### config.mk
export PLATFORM = asap7
export DESIGN_NAME = hls_deadlock_monitor_gen2_flat
export DESIGN_NICKNAME = d
export VERILOG_FILES = /design/src/rtl/hls_deadlock_monitor_gen2_pkg.sv /design/src/rtl/hls_deadlock_monitor_gen2_if.sv /design/src/rtl/hls_deadlock_monitor_gen2_prio_enc.sv /design/src/rtl/hls_deadlock_monitor_gen2.sv /design/src/flat_wrapper.sv
export SDC_FILE = /design/constraint.sdc
export NUM_CORES = 1
export LEC_CHECK = 0
export ABC_AREA = 1
export BUFFER_PORTS_ARGS = -buffer_cell BUFx4_ASAP7_75t_R
export CELL_PAD_IN_SITES_DETAIL_PLACEMENT = 1
export CELL_PAD_IN_SITES_GLOBAL_PLACEMENT = 1
export CORE_UTILIZATION = 36
export CORNER = WC
export DETAILED_ROUTE_END_ITERATION = 8
export PLACE_DENSITY_LB_ADDON = 0.1
export SETUP_SLACK_MARGIN = 2.0
export SYNTH_ARGS = -nofsm -noshare
export SYNTH_HDL_FRONTEND = slang
export SYNTH_SLANG_ARGS = --single-unit
### constraint.sdc
# times in ps, capacitances in fF
create_clock -name clock -period 515 [get_ports clock]
set_input_delay 51.5 -clock clock [delete_from_list [all_inputs] [get_ports clock]]
set_output_delay 51.5 -clock clock [all_outputs]
set_load 1 [all_outputs]
### src/rtl/hls_deadlock_monitor_gen2_pkg.sv
// Shared types and helpers for the HLS deadlock monitor: FSM state encoding,
// report-index width and the saturating counter increment.
package hls_deadlock_pkg;

  typedef enum logic [1:0] {
    IDLE    = 2'd0,
    SUSPECT = 2'd1,
    BLOCKED = 2'd2
  } state_e;

  // Index width for an n-channel vector; never collapses to zero bits.
  function automatic int src_w(input int n);
    return (n > 1) ? $clog2(n) : 1;
  endfunction

  // Increment v, holding at the all-ones value of a w-bit counter.
  function automatic logic [63:0] sat_inc(input logic [63:0] v, input int w);
    logic [63:0] top;
    top = (w >= 64) ? '1 : ((64'd1 << w) - 64'd1);
    return (v == top) ? v : v + 64'd1;
  endfunction

endpackage

### src/rtl/hls_deadlock_monitor_gen2_if.sv
// Monitor-side bundle: block/idle inputs from the HLS instance and the
// deadlock status and report outputs towards the monitor tree.
interface hls_deadlock_monitor_gen2_if
  import hls_deadlock_pkg::*;
#(
  parameter int NUM_AXIS = 5,
  parameter int NUM_SUB  = 4,
  parameter int CNT_W    = 16
) ();

  localparam int SUB_W = (NUM_SUB > 0) ? NUM_SUB : 1;
  localparam int SRC_W = src_w(NUM_AXIS + NUM_SUB);

  logic [NUM_AXIS-1:0] axis_block_sigs;
  logic [SUB_W-1:0]    sub_block_sigs;
  logic [SUB_W-1:0]    inst_idle_sigs;
  logic                clear;
  logic                block;
  logic                block_sticky;
  logic [SRC_W-1:0]    block_src;
  logic [CNT_W-1:0]    block_cycles;

  modport master (
    output axis_block_sigs, sub_block_sigs, inst_idle_sigs, clear,
    input  block, block_sticky, block_src, block_cycles
  );

  modport slave (
    input  axis_block_sigs, sub_block_sigs, inst_idle_sigs, clear,
    output block, block_sticky, block_src, block_cycles
  );

endinterface

### src/rtl/hls_deadlock_monitor_gen2_prio_enc.sv
// Lowest-set-index encoder used to record which channel started a
// blocking episode. Returns 0 when no bit is set.
module hls_deadlock_prio_enc
  import hls_deadlock_pkg::*;
#(
  parameter int W  = 8,
  parameter int OW = src_w(W)
) (
  input  logic [W-1:0]  vec,
  output logic [OW-1:0] idx
);

  // NOTE: combinational outputs get a default before any conditional
  // assignment so no path leaves them unassigned and infers a latch.
  always_comb begin
    idx = '0;
    for (int i = W - 1; i >= 0; i--) begin
      if (vec[i]) idx = OW'(i);
    end
  end

endmodule

### src/rtl/hls_deadlock_monitor_gen2.sv
// Deadlock monitor for one top-level HLS instance: qualifies stream and
// sub-instance block signals and asserts block after THRESHOLD persistent
// cycles. Define HLS_DEADLOCK_MON_REPORT_EN to build the source/duration report.
module hls_deadlock_monitor_gen2
  import hls_deadlock_pkg::*;
#(
  parameter int NUM_AXIS  = 5,
  parameter int NUM_SUB   = 4,
  parameter int THRESHOLD = 16,
  parameter int CNT_W     = 16
) (
  input logic                        clock,
  input logic                        reset,
  hls_deadlock_monitor_gen2_if.slave mon
);

  localparam int NQ     = NUM_AXIS + NUM_SUB;
  localparam int CNT_TW = (THRESHOLD > 1) ? $clog2(THRESHOLD) : 1;
  localparam logic [CNT_TW-1:0] CNT_LAST = CNT_TW'(THRESHOLD - 1);

  logic [NQ-1:0] q;
  logic          any_blk;

  // An idle sub-instance is masked so it can never count as blocked.
  generate
    if (NUM_SUB > 0) begin : g_sub
      assign q = {mon.sub_block_sigs & ~mon.inst_idle_sigs, mon.axis_block_sigs};
    end else begin : g_nosub
      logic unused_sub;
      assign unused_sub = ^{mon.sub_block_sigs, mon.inst_idle_sigs};
      assign q          = mon.axis_block_sigs;
    end
  endgenerate

  assign any_blk = |q;

  state_e              state_d, state_q;
  logic [CNT_TW-1:0]   cnt_d, cnt_q;
  logic                block_d, block_q;
  logic                sticky_d, sticky_q;
  logic                enter_blk, stay_blk;

  always_comb begin
    state_d = state_q;
    cnt_d   = cnt_q;
    unique case (state_q)
      IDLE: begin
        if (any_blk) begin
          if (THRESHOLD == 1) begin
            state_d = BLOCKED;
          end else begin
            state_d = SUSPECT;
            cnt_d   = CNT_TW'(1);
          end
        end
      end
      SUSPECT: begin
        if (!any_blk) begin
          state_d = IDLE;
          cnt_d   = '0;
        end else if (cnt_q == CNT_LAST) begin
          state_d = BLOCKED;
        end else begin
          cnt_d = cnt_q + CNT_TW'(1);
        end
      end
      BLOCKED: begin
        if (!any_blk) begin
          state_d = IDLE;
          cnt_d   = '0;
        end
      end
      default: begin
        state_d = IDLE;
        cnt_d   = '0;
      end
    endcase
  end

  assign enter_blk = (state_d == BLOCKED) && (state_q != BLOCKED);
  assign stay_blk  = (state_d == BLOCKED) && (state_q == BLOCKED);
  assign block_d   = (state_d == BLOCKED);

  // Entering or remaining in BLOCKED takes priority over a clear pulse.
  always_comb begin
    sticky_d = sticky_q;
    if (enter_blk || stay_blk) sticky_d = 1'b1;
    else if (mon.clear)        sticky_d = 1'b0;
  end

  // NOTE: state flops use non-blocking assignments so every register
  // samples the pre-edge values regardless of statement order.
  always_ff @(posedge clock or posedge reset) begin
    if (reset) begin
      state_q  <= IDLE;
      cnt_q    <= '0;
      block_q  <= 1'b0;
      sticky_q <= 1'b0;
    end else begin
      state_q  <= state_d;
      cnt_q    <= cnt_d;
      block_q  <= block_d;
      sticky_q <= sticky_d;
    end
  end

  assign mon.block        = block_q;
  assign mon.block_sticky = sticky_q;

`ifdef HLS_DEADLOCK_MON_REPORT_EN
  localparam int SRC_W = src_w(NQ);

  logic [SRC_W-1:0] low_idx;
  logic [SRC_W-1:0] src_d, src_q;
  logic [CNT_W-1:0] cyc_d, cyc_q;
  logic             idle_exit;

  hls_deadlock_prio_enc #(
    .W  (NQ),
    .OW (SRC_W)
  ) u_prio_enc (
    .vec (q),
    .idx (low_idx)
  );

  assign idle_exit = (state_q == IDLE) && any_blk;

  // Source is latched only when qualification starts; duration counts
  // the episode and both hold after it ends until cleared.
  always_comb begin
    src_d = src_q;
    cyc_d = cyc_q;
    if (mon.clear && !enter_blk && !stay_blk) begin
      src_d = '0;
      cyc_d = '0;
    end
    if (idle_exit) src_d = low_idx;
    if (enter_blk)     cyc_d = CNT_W'(1);
    else if (stay_blk) cyc_d = CNT_W'(sat_inc(64'(cyc_q), CNT_W));
  end

  always_ff @(posedge clock or posedge reset) begin
    if (reset) begin
      src_q <= '0;
      cyc_q <= '0;
    end else begin
      src_q <= src_d;
      cyc_q <= cyc_d;
    end
  end

  assign mon.block_src    = src_q;
  assign mon.block_cycles = cyc_q;
`else
  assign mon.block_src    = '0;
  assign mon.block_cycles = '0;
`endif

endmodule

### src/flat_wrapper.sv
// flat-port wrapper written by rule: the top's interface ports become plain ports
module hls_deadlock_monitor_gen2_flat import hls_deadlock_pkg::*;
#(
  parameter int NUM_AXIS  = 5,
  parameter int NUM_SUB   = 4,
  parameter int THRESHOLD = 16,
  parameter int CNT_W     = 16
)
  (clock, reset, mon_axis_block_sigs, mon_sub_block_sigs, mon_inst_idle_sigs, mon_clear, mon_block, mon_block_sticky, mon_block_src, mon_block_cycles);
  hls_deadlock_monitor_gen2_if #(.NUM_AXIS(NUM_AXIS), .NUM_SUB(NUM_SUB), .CNT_W(CNT_W)) mon_i ();
  input logic clock;
  input logic reset;
  input wire logic [$bits(mon_i.axis_block_sigs)-1:0] mon_axis_block_sigs;
  input wire logic [$bits(mon_i.sub_block_sigs)-1:0] mon_sub_block_sigs;
  input wire logic [$bits(mon_i.inst_idle_sigs)-1:0] mon_inst_idle_sigs;
  input wire logic [$bits(mon_i.clear)-1:0] mon_clear;
  output wire logic [$bits(mon_i.block)-1:0] mon_block;
  output wire logic [$bits(mon_i.block_sticky)-1:0] mon_block_sticky;
  output wire logic [$bits(mon_i.block_src)-1:0] mon_block_src;
  output wire logic [$bits(mon_i.block_cycles)-1:0] mon_block_cycles;
  assign mon_i.axis_block_sigs = mon_axis_block_sigs;
  assign mon_i.sub_block_sigs = mon_sub_block_sigs;
  assign mon_i.inst_idle_sigs = mon_inst_idle_sigs;
  assign mon_i.clear = mon_clear;
  assign mon_block = mon_i.block;
  assign mon_block_sticky = mon_i.block_sticky;
  assign mon_block_src = mon_i.block_src;
  assign mon_block_cycles = mon_i.block_cycles;
  hls_deadlock_monitor_gen2 #(.NUM_AXIS(NUM_AXIS), .NUM_SUB(NUM_SUB), .THRESHOLD(THRESHOLD), .CNT_W(CNT_W)) u_core (.clock(clock), .reset(reset), .mon(mon_i));
endmodule
==> impl_metrics.py, run 1 <==
metrics = {
    "setup_path": {
        "end_kind": "flop",
        "crit_fanout": 3,
        "crit_type": "flop to flop",
        "critPathArrivalTime_ps": 355,
        "start_kind": "flop",
        "r2r_setup_slack_ps": 187,
        "required_ps": 542,
    },
    "timing": {
        "fin_skew_ps": 5.13,
        "grt_setup_unrepaired": "false",
        "max_slew_margin_pct": 69.9,
        "max_clock_freq_mhz": 3050,
        "setup_viol": 0,
        "period_share_pct": 63.7,
        "worstMarginPinSlew_ps": 96.2,
        "min_period_ps": 328,
        "fin_tns_setup_ps": 0,
        "whs_ps": 14.7,
        "slew_violations": 0,
        "setup_ws_ps": 187,
        "hold_viol_final": 0,
    },
    "placement": {
        "placed_area_um2": 12.7,
        "place_ws_ps": 185,
        "portBuffers": 17,
        "hpwlAfterDp_um": 173,
        "place_congestion": 0.480,
    },
    "synthesis": {
        "synthesis.area_um2": 10.2,
        "post_synth.cell_area_avg_um2": 0.108,
        "synth.most_common_cell": "BUFx2",
        "yosys_register_bits": 7,
        "ys_seq_area_share_pct": 26.1,
        "yosysWarnings": 1,
        "synthTopCellsByCount": "BUFx2, INVx1, NAND2x1, NOR2x1",
        "synth_cell_types": 21,
        "synthFlopType": "DFFASRHQNx1",
        "yosys.area.top_type": "DFFASRHQNx1",
        "synthTopCellsByArea": "DFFASRHQNx1, BUFx2, OAI21x1",
        "async_reset_ff_share_pct": 100,
        "netlist.area_leader.share_pct": 26.1,
        "synthCells": 94,
    },
    "die": {
        "rows": 19,
        "ioPinCount": 38,
        "initial_utilization_pct": 37.9,
        "die_area_um2": 53.5,
        "die_y_um": 7.32,
        "die_w_um": 7.32,
        "coreArea_um2": 26.9,
    },
    "detailed_routing": {
        "wl_m4_um": 19,
        "wl_um": 183,
        "antenna_left": 0,
        "route.m3.wl_um": 77,
        "first_pass_iters": 2,
        "vias": 694,
        "remaining_drc_errors": 0,
        "wl_per_cell_um": 1.16,
        "wl_m2_um": 64,
        "vias_per_cell": 4.39,
        "drtIter0Drc": 2,
    },
    "layout": {
        "fin_nets": 137,
        "fillCellCount": 219,
        "drive_above_1_share_pct": 30.0,
        "final_area_um2": 13.1,
        "fin_util_pct": 48.7,
        "syn_to_final_growth_pct": 28.5,
        "num_antenna_cells": 0,
    },
    "global_route": {
        "grt_pass1_wl_um": 303,
        "grt-ovfl-total": 0,
        "grt_max_degree": 8,
        "grt_pass1_vias": 766,
        "track_usage_pct": 4.65,
    },
    "clocking": {
        "ctsHoldBuffers": 0,
        "h-tree-depth": 1,
        "cts_buffers": 3,
        "ctsLongestPathBuffers": 2,
        "postCtsSetupBuffers": 0,
        "ctsResizeCount": 0,
        "cts_sinks": 7,
        "cts_tree": "built",
        "clkTransAtPathRegs_ps": 28,
        "clock_latency_ps": 57,
        "ctsRootBufferMaster": "BUFx2",
    },
    "pwr": {
        "peakVddDrop_uv": 2870,
        "power_leakage_nw": 127,
        "power.density_nw_per_um2": 7410,
    },
    "job": {
        "maxCapViolCount": 0,
    },
    "min_path": {
        "worstHoldPathType": "input port to flop",
    },
    "status": {
        "status": "completed",
    },
}
cell type report:
cell class                      instances  area, µm²  area share, %
Clock buffer                            4      0.423           3.23
Inverter                               19      0.889           6.80
Multi-Input combinational cell         46       5.09           38.9
Sequential cell                         7       2.65           20.3
Tap cell                               38       1.11           8.47
Tie cell                               27       1.18           9.03
Timing Repair Buffer                   17       1.74           13.3
cells in the final DEF (no fill, tap or decap):
| cell | count |
|---|---|
| OAI22x1 | 1 |
| NAND2x1 | 9 |
| OA21x2 | 1 |
| TIEHIx1 | 7 |
| OR2x2 | 1 |
| NAND3x2 | 1 |
| TIELOx1 | 20 |
| INVx2 | 2 |
| INVx3 | 1 |
| BUFx2 | 3 |
| NAND2x2 | 3 |
| NOR2x1 | 9 |
| AOI22x1 | 1 |
| NOR2x2 | 4 |
| AND2x2 | 2 |
| AOI21x1 | 4 |
| BUFx10 | 1 |
| AND3x1 | 2 |
| INVx1 | 16 |
| AO21x1 | 1 |
| DFFASRHQNx1 | 7 |
| BUFx4 | 17 |
| OAI21x1 | 7 |
routing by layer:
metal | GRT usage [%] | up-vias | share of wire, %
M7 | 0 | - | 0
M6 | 0 | 0 | 0
M5 | 3.82 | 0 | 11
M4 | 2.44 | 24 | 10
M3 | 8.20 | 45 | 42
M2 | 8.78 | 341 | 35
M1 | - | 284 | -
worst paths after layout:
path / from / end / cells past startpoint
max: u_core.cnt_q[1] / u_core.cnt_q[1] / 7
min: mon_clear / u_core.mon.block_sticky / 2
max reg2reg: u_core.cnt_q[1] / u_core.cnt_q[1] / 7
min reg2reg: u_core.mon.block_sticky / u_core.mon.block_sticky / 1
max in group asynchronous: reset / u_core.state_q[0] / 2
min in group asynchronous: reset / u_core.cnt_q[0] / 2
where the power goes:
group / total [mW] / internal [mW] / switching [mW] / leakage, nW
clock network: 0.0161 / 0.0109 / 0.00516 / 7.07
logic: 0.0530 / 0.0224 / 0.0304 / 103
registers: 0.0278 / 0.0215 / 0.00627 / 16.6
sequential cells by signal, indices dropped and copies added, names as in the netlist:
signal                   cells
u_core.cnt_q                 4
u_core.mon.block_sticky      1
u_core.state_q               2
kinds of logic after synthesis:
| group | share of synthesized area, % |
|---|---|
| buffers and inverters | 23.1 |
| flip-flops | 26.1 |
| AO/OA/AOI/OAI | 17.3 |
| AND/OR/NAND/NOR | 32.7 |
| other | 0.860 |
worst max-delay path: stages (launching register included):
cell         delay, ps
DFFASRHQNx1        119
NOR2x2              39
NAND3x2             26
INVx3               17
AOI21x1             24
NOR2x2              26
NOR2x2              24
OAI21x1             21
through the flow:
step,power (mW),cells
2_1_floorplan,0.0736,119
3_5_place_dp,0.0812,154
5_1_grt,0.101,158
4_1_cts,0.0974,158
6_report,0.0969,158
3_3_place_gp,0.0809,154
No activity file was read; power rests on OpenSTA's default activity.
==> run 2, diff against run 1 <==
--- a/config.mk
+++ b/config.mk
@@ -9,7 +9,7 @@
 export BUFFER_PORTS_ARGS = -buffer_cell BUFx4_ASAP7_75t_R
 export CELL_PAD_IN_SITES_DETAIL_PLACEMENT = 1
 export CELL_PAD_IN_SITES_GLOBAL_PLACEMENT = 1
-export CORE_UTILIZATION = 36
+export CORE_UTILIZATION = 30
 export CORNER = WC
 export DETAILED_ROUTE_END_ITERATION = 8
 export PLACE_DENSITY_LB_ADDON = 0.1
==> constraint.sdc (replaced) <==
# times in ps, capacitances in fF
create_clock -name clock -period 290 [get_ports clock]
set_input_delay 29 -clock clock [delete_from_list [all_inputs] [get_ports clock]]
set_output_delay 29 -clock clock [all_outputs]
set_load 1 [all_outputs]
==> impl_metrics.py, run 2 (same netlist as run 1, synthesis figures left out) <==
metrics = {
    "layout": {
        "most-common-layout-cells": "TIELOx1, BUFx4, BUFx2",
        "final_area_um2": 14.1,
        "stdcell_count": 175,
        "syn_to_final_growth_pct": 38.2,
        "top_register": "u_core.cnt_q",
        "largest_reg_flops": 4,
        "fillCellCount": 259,
        "fin_util_pct": 42.9,
        "final_common_cell": "TIELOx1",
        "fin_nets": 150,
        "drive_above_1_share_pct": 38.3,
        "num_antenna_cells": 0,
    },
    "global_route": {
        "grt-ovfl-total": 0,
        "grt_pass1_wl_um": 344,
        "grt_pass1_vias": 813,
        "m4_usage_pct": 2.29,
        "grt_max_degree": 8,
        "grt_use_m3_pct": 8.30,
        "track_usage_pct": 4.59,
        "grt_util_m2_pct": 8.43,
        "busiest_layer": "M2",
    },
    "pwr": {
        "internal-power_uw": 101,
        "p_clk_share_pct": 10.6,
        "switchingPower_uw": 77.2,
        "p_comb_share_pct": 63.0,
        "power_leakage_nw": 143,
        "pwr-share-seq_pct": 26.4,
        "peakVddDrop_uv": 5290,
        "p_total_uw": 179,
        "power.density_nw_per_um2": 12700,
        "swShare_pct": 43.2,
    },
    "timing": {
        "max_slew_margin_pct": 69.2,
        "fin_skew_ps": 3.04,
        "hold_viol_final": 0,
        "whs_ps": 5.39,
        "worstMarginPinSlew_ps": 98.7,
        "fin_tns_setup_ps": -68.2,
        "grt_setup_unrepaired": "true",
        "min_period_ps": 307,
        "max_clock_freq_mhz": 3260,
        "setup_ws_ps": -16.7,
        "setup_viol": 6,
        "slew_violations": 0,
        "period_share_pct": 106,
    },
    "placement": {
        "place_ws_ps": -24.8,
        "dp_cells": 169,
        "placed_area_um2": 13.6,
        "place_congestion": 0.468,
        "portBuffers": 17,
        "hpwlAfterDp_um": 180,
    },
    "setup_path": {
        "start_kind": "flop",
        "end_kind": "flop",
        "required_ps": 314,
        "crit_fanout": 3,
        "crit_type": "flop to flop",
        "critPathArrivalTime_ps": 331,
    },
    "clocking": {
        "cts_buffers": 3,
        "clock_latency_ps": 54,
        "clkTransAtPathRegs_ps": 23,
        "cts_sinks": 7,
        "ctsLongestPathBuffers": 2,
        "h-tree-depth": 1,
        "ctsRootBufferMaster": "BUFx2",
        "cts_tree": "built",
    },
    "die": {
        "die_w_um": 7.82,
        "die_y_um": 7.82,
        "rows": 21,
        "initial_utilization_pct": 31.1,
        "coreArea_um2": 32.8,
        "die_area_um2": 61.2,
        "ioPinCount": 38,
    },
    "detailed_routing": {
        "antenna_left": 0,
        "drtIter0Drc": 2,
        "wl_um": 190,
        "first_pass_iters": 2,
        "vias_per_cell": 4.15,
        "wl_per_cell_um": 1.09,
        "remaining_drc_errors": 0,
        "vias": 726,
    },
    "status": {
        "status": "complete, but fails checks",
        "violations": "negative setup slack",
    },
    "min_path": {
        "worstHoldPathType": "input port to async pin",
    },
    "job": {
        "maxCapViolCount": 0,
    },
}
-- run 2: cell types whose count changed in the layout (fill, tap and decap cells not counted) --
cell	before	now
INVx1	16	14
BUFx2	3	15
BUFx3	0	2
BUFx10	1	0
INVx2	2	4
-- run 2: power groups by stage --
stage / Sequential [mW] / Combinational [mW] / Clock (mW)
after floorplan: 0.0487 / 0.0818 / 0
after global placement: 0.0474 / 0.112 / 0
after detailed placement: 0.0475 / 0.112 / 0
after CTS: 0.0473 / 0.114 / 0.0196
after global routing: 0.0481 / 0.120 / 0.0204
final: 0.0471 / 0.113 / 0.0189
-- run 2: layout make-up --
type                       instances  area, µm²  area share, %
multi-input combinational         46       5.09           36.2
tie                               27       1.18           8.39
clock buffer                       4      0.292           2.07
timing repair buffer              30       2.71           19.3
inverter                          19      0.919           6.53
tap                               42       1.22           8.70
sequential                         7       2.65           18.9
-- run 2: worst max-delay path: stages, from the launching register on --
cell and delay (ps):
DFFASRHQNx1 107, NOR2x2 34, NAND3x2 26, INVx3 16, AOI21x1 23, NOR2x2 25, NOR2x2 23, OAI21x1 20
-- run 2: final timing paths --
kind,startpoint,end,slack [ps],cells past startpoint
setup / recovery,u_core.cnt_q[0],u_core.cnt_q[2],-17,7
hold / removal,reset,u_core.cnt_q[0],5,2
setup reg to reg,u_core.cnt_q[0],u_core.cnt_q[2],-17,7
hold reg to reg,u_core.mon.block_sticky,u_core.mon.block_sticky,81,1
max in group asynchronous,reset,u_core.cnt_q[2],258,2
min in group clock,mon_clear,u_core.mon.block_sticky,13,3
-- run 2: layer usage --
metal  vias up  wire [µm]
M1         310          -
M3          43         82
M6           0          0
M5           0         24
M2         351         64
M7           -          0
M4          22         19
-- run 2: repair_timing --
action                     in CTS  in global routing
setup buffers                   1                  0
gates resized for setup         2                  0
hold buffers                    1                  0
hold endpoints to repair        1                  0
setup endpoints to repair       6                  7
pin swaps                       4                  0
==> run 3, diff against run 2 <==
--- a/config.mk
+++ b/config.mk
@@ -5,11 +5,10 @@
 export SDC_FILE = /design/constraint.sdc
 export NUM_CORES = 1
 export LEC_CHECK = 0
-export ABC_AREA = 1
 export BUFFER_PORTS_ARGS = -buffer_cell BUFx4_ASAP7_75t_R
 export CELL_PAD_IN_SITES_DETAIL_PLACEMENT = 1
 export CELL_PAD_IN_SITES_GLOBAL_PLACEMENT = 1
-export CORE_UTILIZATION = 30
+export CORE_UTILIZATION = 28
 export CORNER = WC
 export DETAILED_ROUTE_END_ITERATION = 8
 export PLACE_DENSITY_LB_ADDON = 0.1
==> impl_metrics.py, run 3 <==
metrics = {
    "die": {
        "initial_utilization_pct": 28.9,
        "die_y_um": 7.54,
        "die_w_um": 7.54,
        "ioPinCount": 38,
        "rows": 20,
        "coreArea_um2": 29.7,
        "die_area_um2": 56.9,
    },
    "status": {
        "status": "complete, but fails checks",
        "violations": "negative setup slack",
    },
    "layout": {
        "fin_util_pct": 41.3,
        "final_common_cell": "TIELOx1",
        "fin_nets": 132,
        "most-common-layout-cells": "TIELOx1, BUFx4, BUFx2",
        "drive_above_1_share_pct": 43.5,
        "top_register": "u_core.cnt_q",
        "num_antenna_cells": 0,
        "largest_reg_flops": 4,
        "final_area_um2": 12.3,
        "fillCellCount": 229,
        "syn_to_final_growth_pct": 42.9,
    },
    "timing": {
        "worstMarginPinSlew_ps": 92.3,
        "fin_skew_ps": 3.06,
        "fin_tns_setup_ps": -119,
        "max_clock_freq_mhz": 3110,
        "grt_setup_unrepaired": "true",
        "min_period_ps": 322,
        "whs_ps": 2.77,
        "setup_ws_ps": -31.9,
        "setup_viol": 5,
        "slew_violations": 0,
        "max_slew_margin_pct": 71.2,
        "period_share_pct": 111,
        "hold_viol_final": 0,
    },
    "synthesis": {
        "yosysWarnings": 1,
        "yosys_register_bits": 7,
        "synthCells": 78,
        "synth.most_common_cell": "BUFx2",
        "async_reset_ff_share_pct": 100,
        "post_synth.cell_area_avg_um2": 0.110,
        "synth_cell_types": 21,
        "yosys.area.top_type": "DFFASRHQNx1",
        "ys_seq_area_share_pct": 30.8,
        "synthTopCellsByCount": "BUFx2, INVx1, DFFASRHQNx1, NAND2x1, OA21x2",
        "netlist.area_leader.share_pct": 30.8,
        "synthTopCellsByArea": "DFFASRHQNx1, BUFx2, AOI211x1",
        "synthesis.area_um2": 8.60,
        "synthFlopType": "DFFASRHQNx1",
    },
    "pwr": {
        "peakVddDrop_uv": 3810,
        "power.density_nw_per_um2": 11900,
        "p_total_uw": 146,
        "power_leakage_nw": 129,
    },
    "detailed_routing": {
        "vias": 721,
        "wl_um": 194,
        "vias_per_cell": 4.65,
        "drtIter0Drc": 13,
        "antenna_left": 0,
        "first_pass_iters": 2,
        "remaining_drc_errors": 0,
        "wl_per_cell_um": 1.25,
    },
    "global_route": {
        "grt_pass1_vias": 777,
        "grt-ovfl-total": 0,
        "grt_util_m2_pct": 8.12,
        "grt_pass1_wl_um": 320,
        "m4_usage_pct": 2.23,
        "track_usage_pct": 4.33,
        "busiest_layer": "M2",
        "grt_max_degree": 9,
        "grt_use_m3_pct": 7.87,
    },
    "clocking": {
        "cts_buffers": 3,
        "h-tree-depth": 1,
        "clkTransAtPathRegs_ps": 23,
        "ctsLongestPathBuffers": 2,
        "clock_latency_ps": 55,
        "cts_tree": "built",
        "ctsRootBufferMaster": "BUFx2",
        "cts_sinks": 7,
    },
    "setup_path": {
        "cp-startpoint": "u_core.cnt_q[3]",
        "r2r-end": "u_core.cnt_q[1]",
        "crit_type": "flop to flop",
        "start_kind": "flop",
        "r2r_setup_slack_ps": -32,
        "crit_fanout": 3,
        "endpoint": "u_core.cnt_q[1]",
        "r2r_cells": 5,
        "worstPathCellList": "OR4x1, NAND2x1, AND3x1, OA21x2, OR3x2",
        "end_kind": "flop",
        "required_ps": 318,
        "r2r-start": "u_core.cnt_q[3]",
        "critPathArrivalTime_ps": 350,
        "slowest_stage": "DFFASRHQNx1",
        "cp_slowest_stage_delay_ps": 96,
    },
    "job": {
        "maxCapViolCount": 0,
    },
    "placement": {
        "portBuffers": 17,
        "place_congestion": 0.475,
        "placed_area_um2": 11.9,
        "hpwlAfterDp_um": 171,
    },
    "min_path": {
        "worstHoldPathType": "input port to async pin",
    },
}
==> run 3: critical path, delay by kind of cell, from the launching register on <==
kind	cells	cell delay, ps
and+or+nand+nor	4	167
DFF	1	96
AOI/OAI and AO/OA	1	32
==> run 3: how the worst min path moves through the flow <==
| stage | endpoint | depth (start not counted) |
|---|---|---|
| 5_1_grt | u_core.state_q[1] | 2 |
| 4_1_cts | u_core.state_q[1] | 2 |
| 6_report | u_core.state_q[1] | 2 |
| 3_3_place_gp | u_core.state_q[1] | 2 |
| 3_5_place_dp | u_core.state_q[1] | 2 |
| 2_1_floorplan | u_core.cnt_q[0] | 1 |
==> run 3: area by class of cell <==
class / count / area [µm²] / area share (%)
multi-input combinational: 34 / 3.67 / 29.9
timing repair buffer: 30 / 2.74 / 22.3
sequential: 7 / 2.65 / 21.6
tie: 27 / 1.18 / 9.61
tap: 40 / 1.17 / 9.49
inverter: 13 / 0.583 / 4.74
clock buffer: 4 / 0.292 / 2.37
==> run 3: per-layer routing <==
metal / vias up / wire length, µm
M7: - / 0
M6: 0 / 0
M3: 51 / 88
M2: 363 / 67
M5: 0 / 18
M1: 284 / -
M4: 23 / 20
==> run 3: what timing repair did <==
action	CTS	global route
setup buffers	0	2
setup endpoints to repair	4	7
resized for setup	1	3
pin swaps	0	1
endpoints found under the hold margin	0	0
hold buffers	0	0
==> run 3: power breakdown <==
group / internal [mW] / leakage, nW / switching [mW]
sequential: 0.0354 / 16.4 / 0.00522
combinational: 0.0487 / 108 / 0.0376
clock: 0.0108 / 3.77 / 0.00829
==> run 3: cell families after synthesis <==
kind of cell / Yosys count / share of synthesized area, %
flops: 7 / 30.8
simple gates: 23 / 26.4
other cells: 2 / 1.02
buf+inv: 35 / 25.4
compound gates: 11 / 16.3
==> run 3: per-stage QoR <==
stage | worst slack [ps] | cells
5_1_grt | -38.1 | 155
3_3_place_gp | -29.2 | 150
6_report | -31.9 | 155
3_5_place_dp | -26.5 | 150
2_1_floorplan | -31.9 | 103
4_1_cts | -27.8 | 153
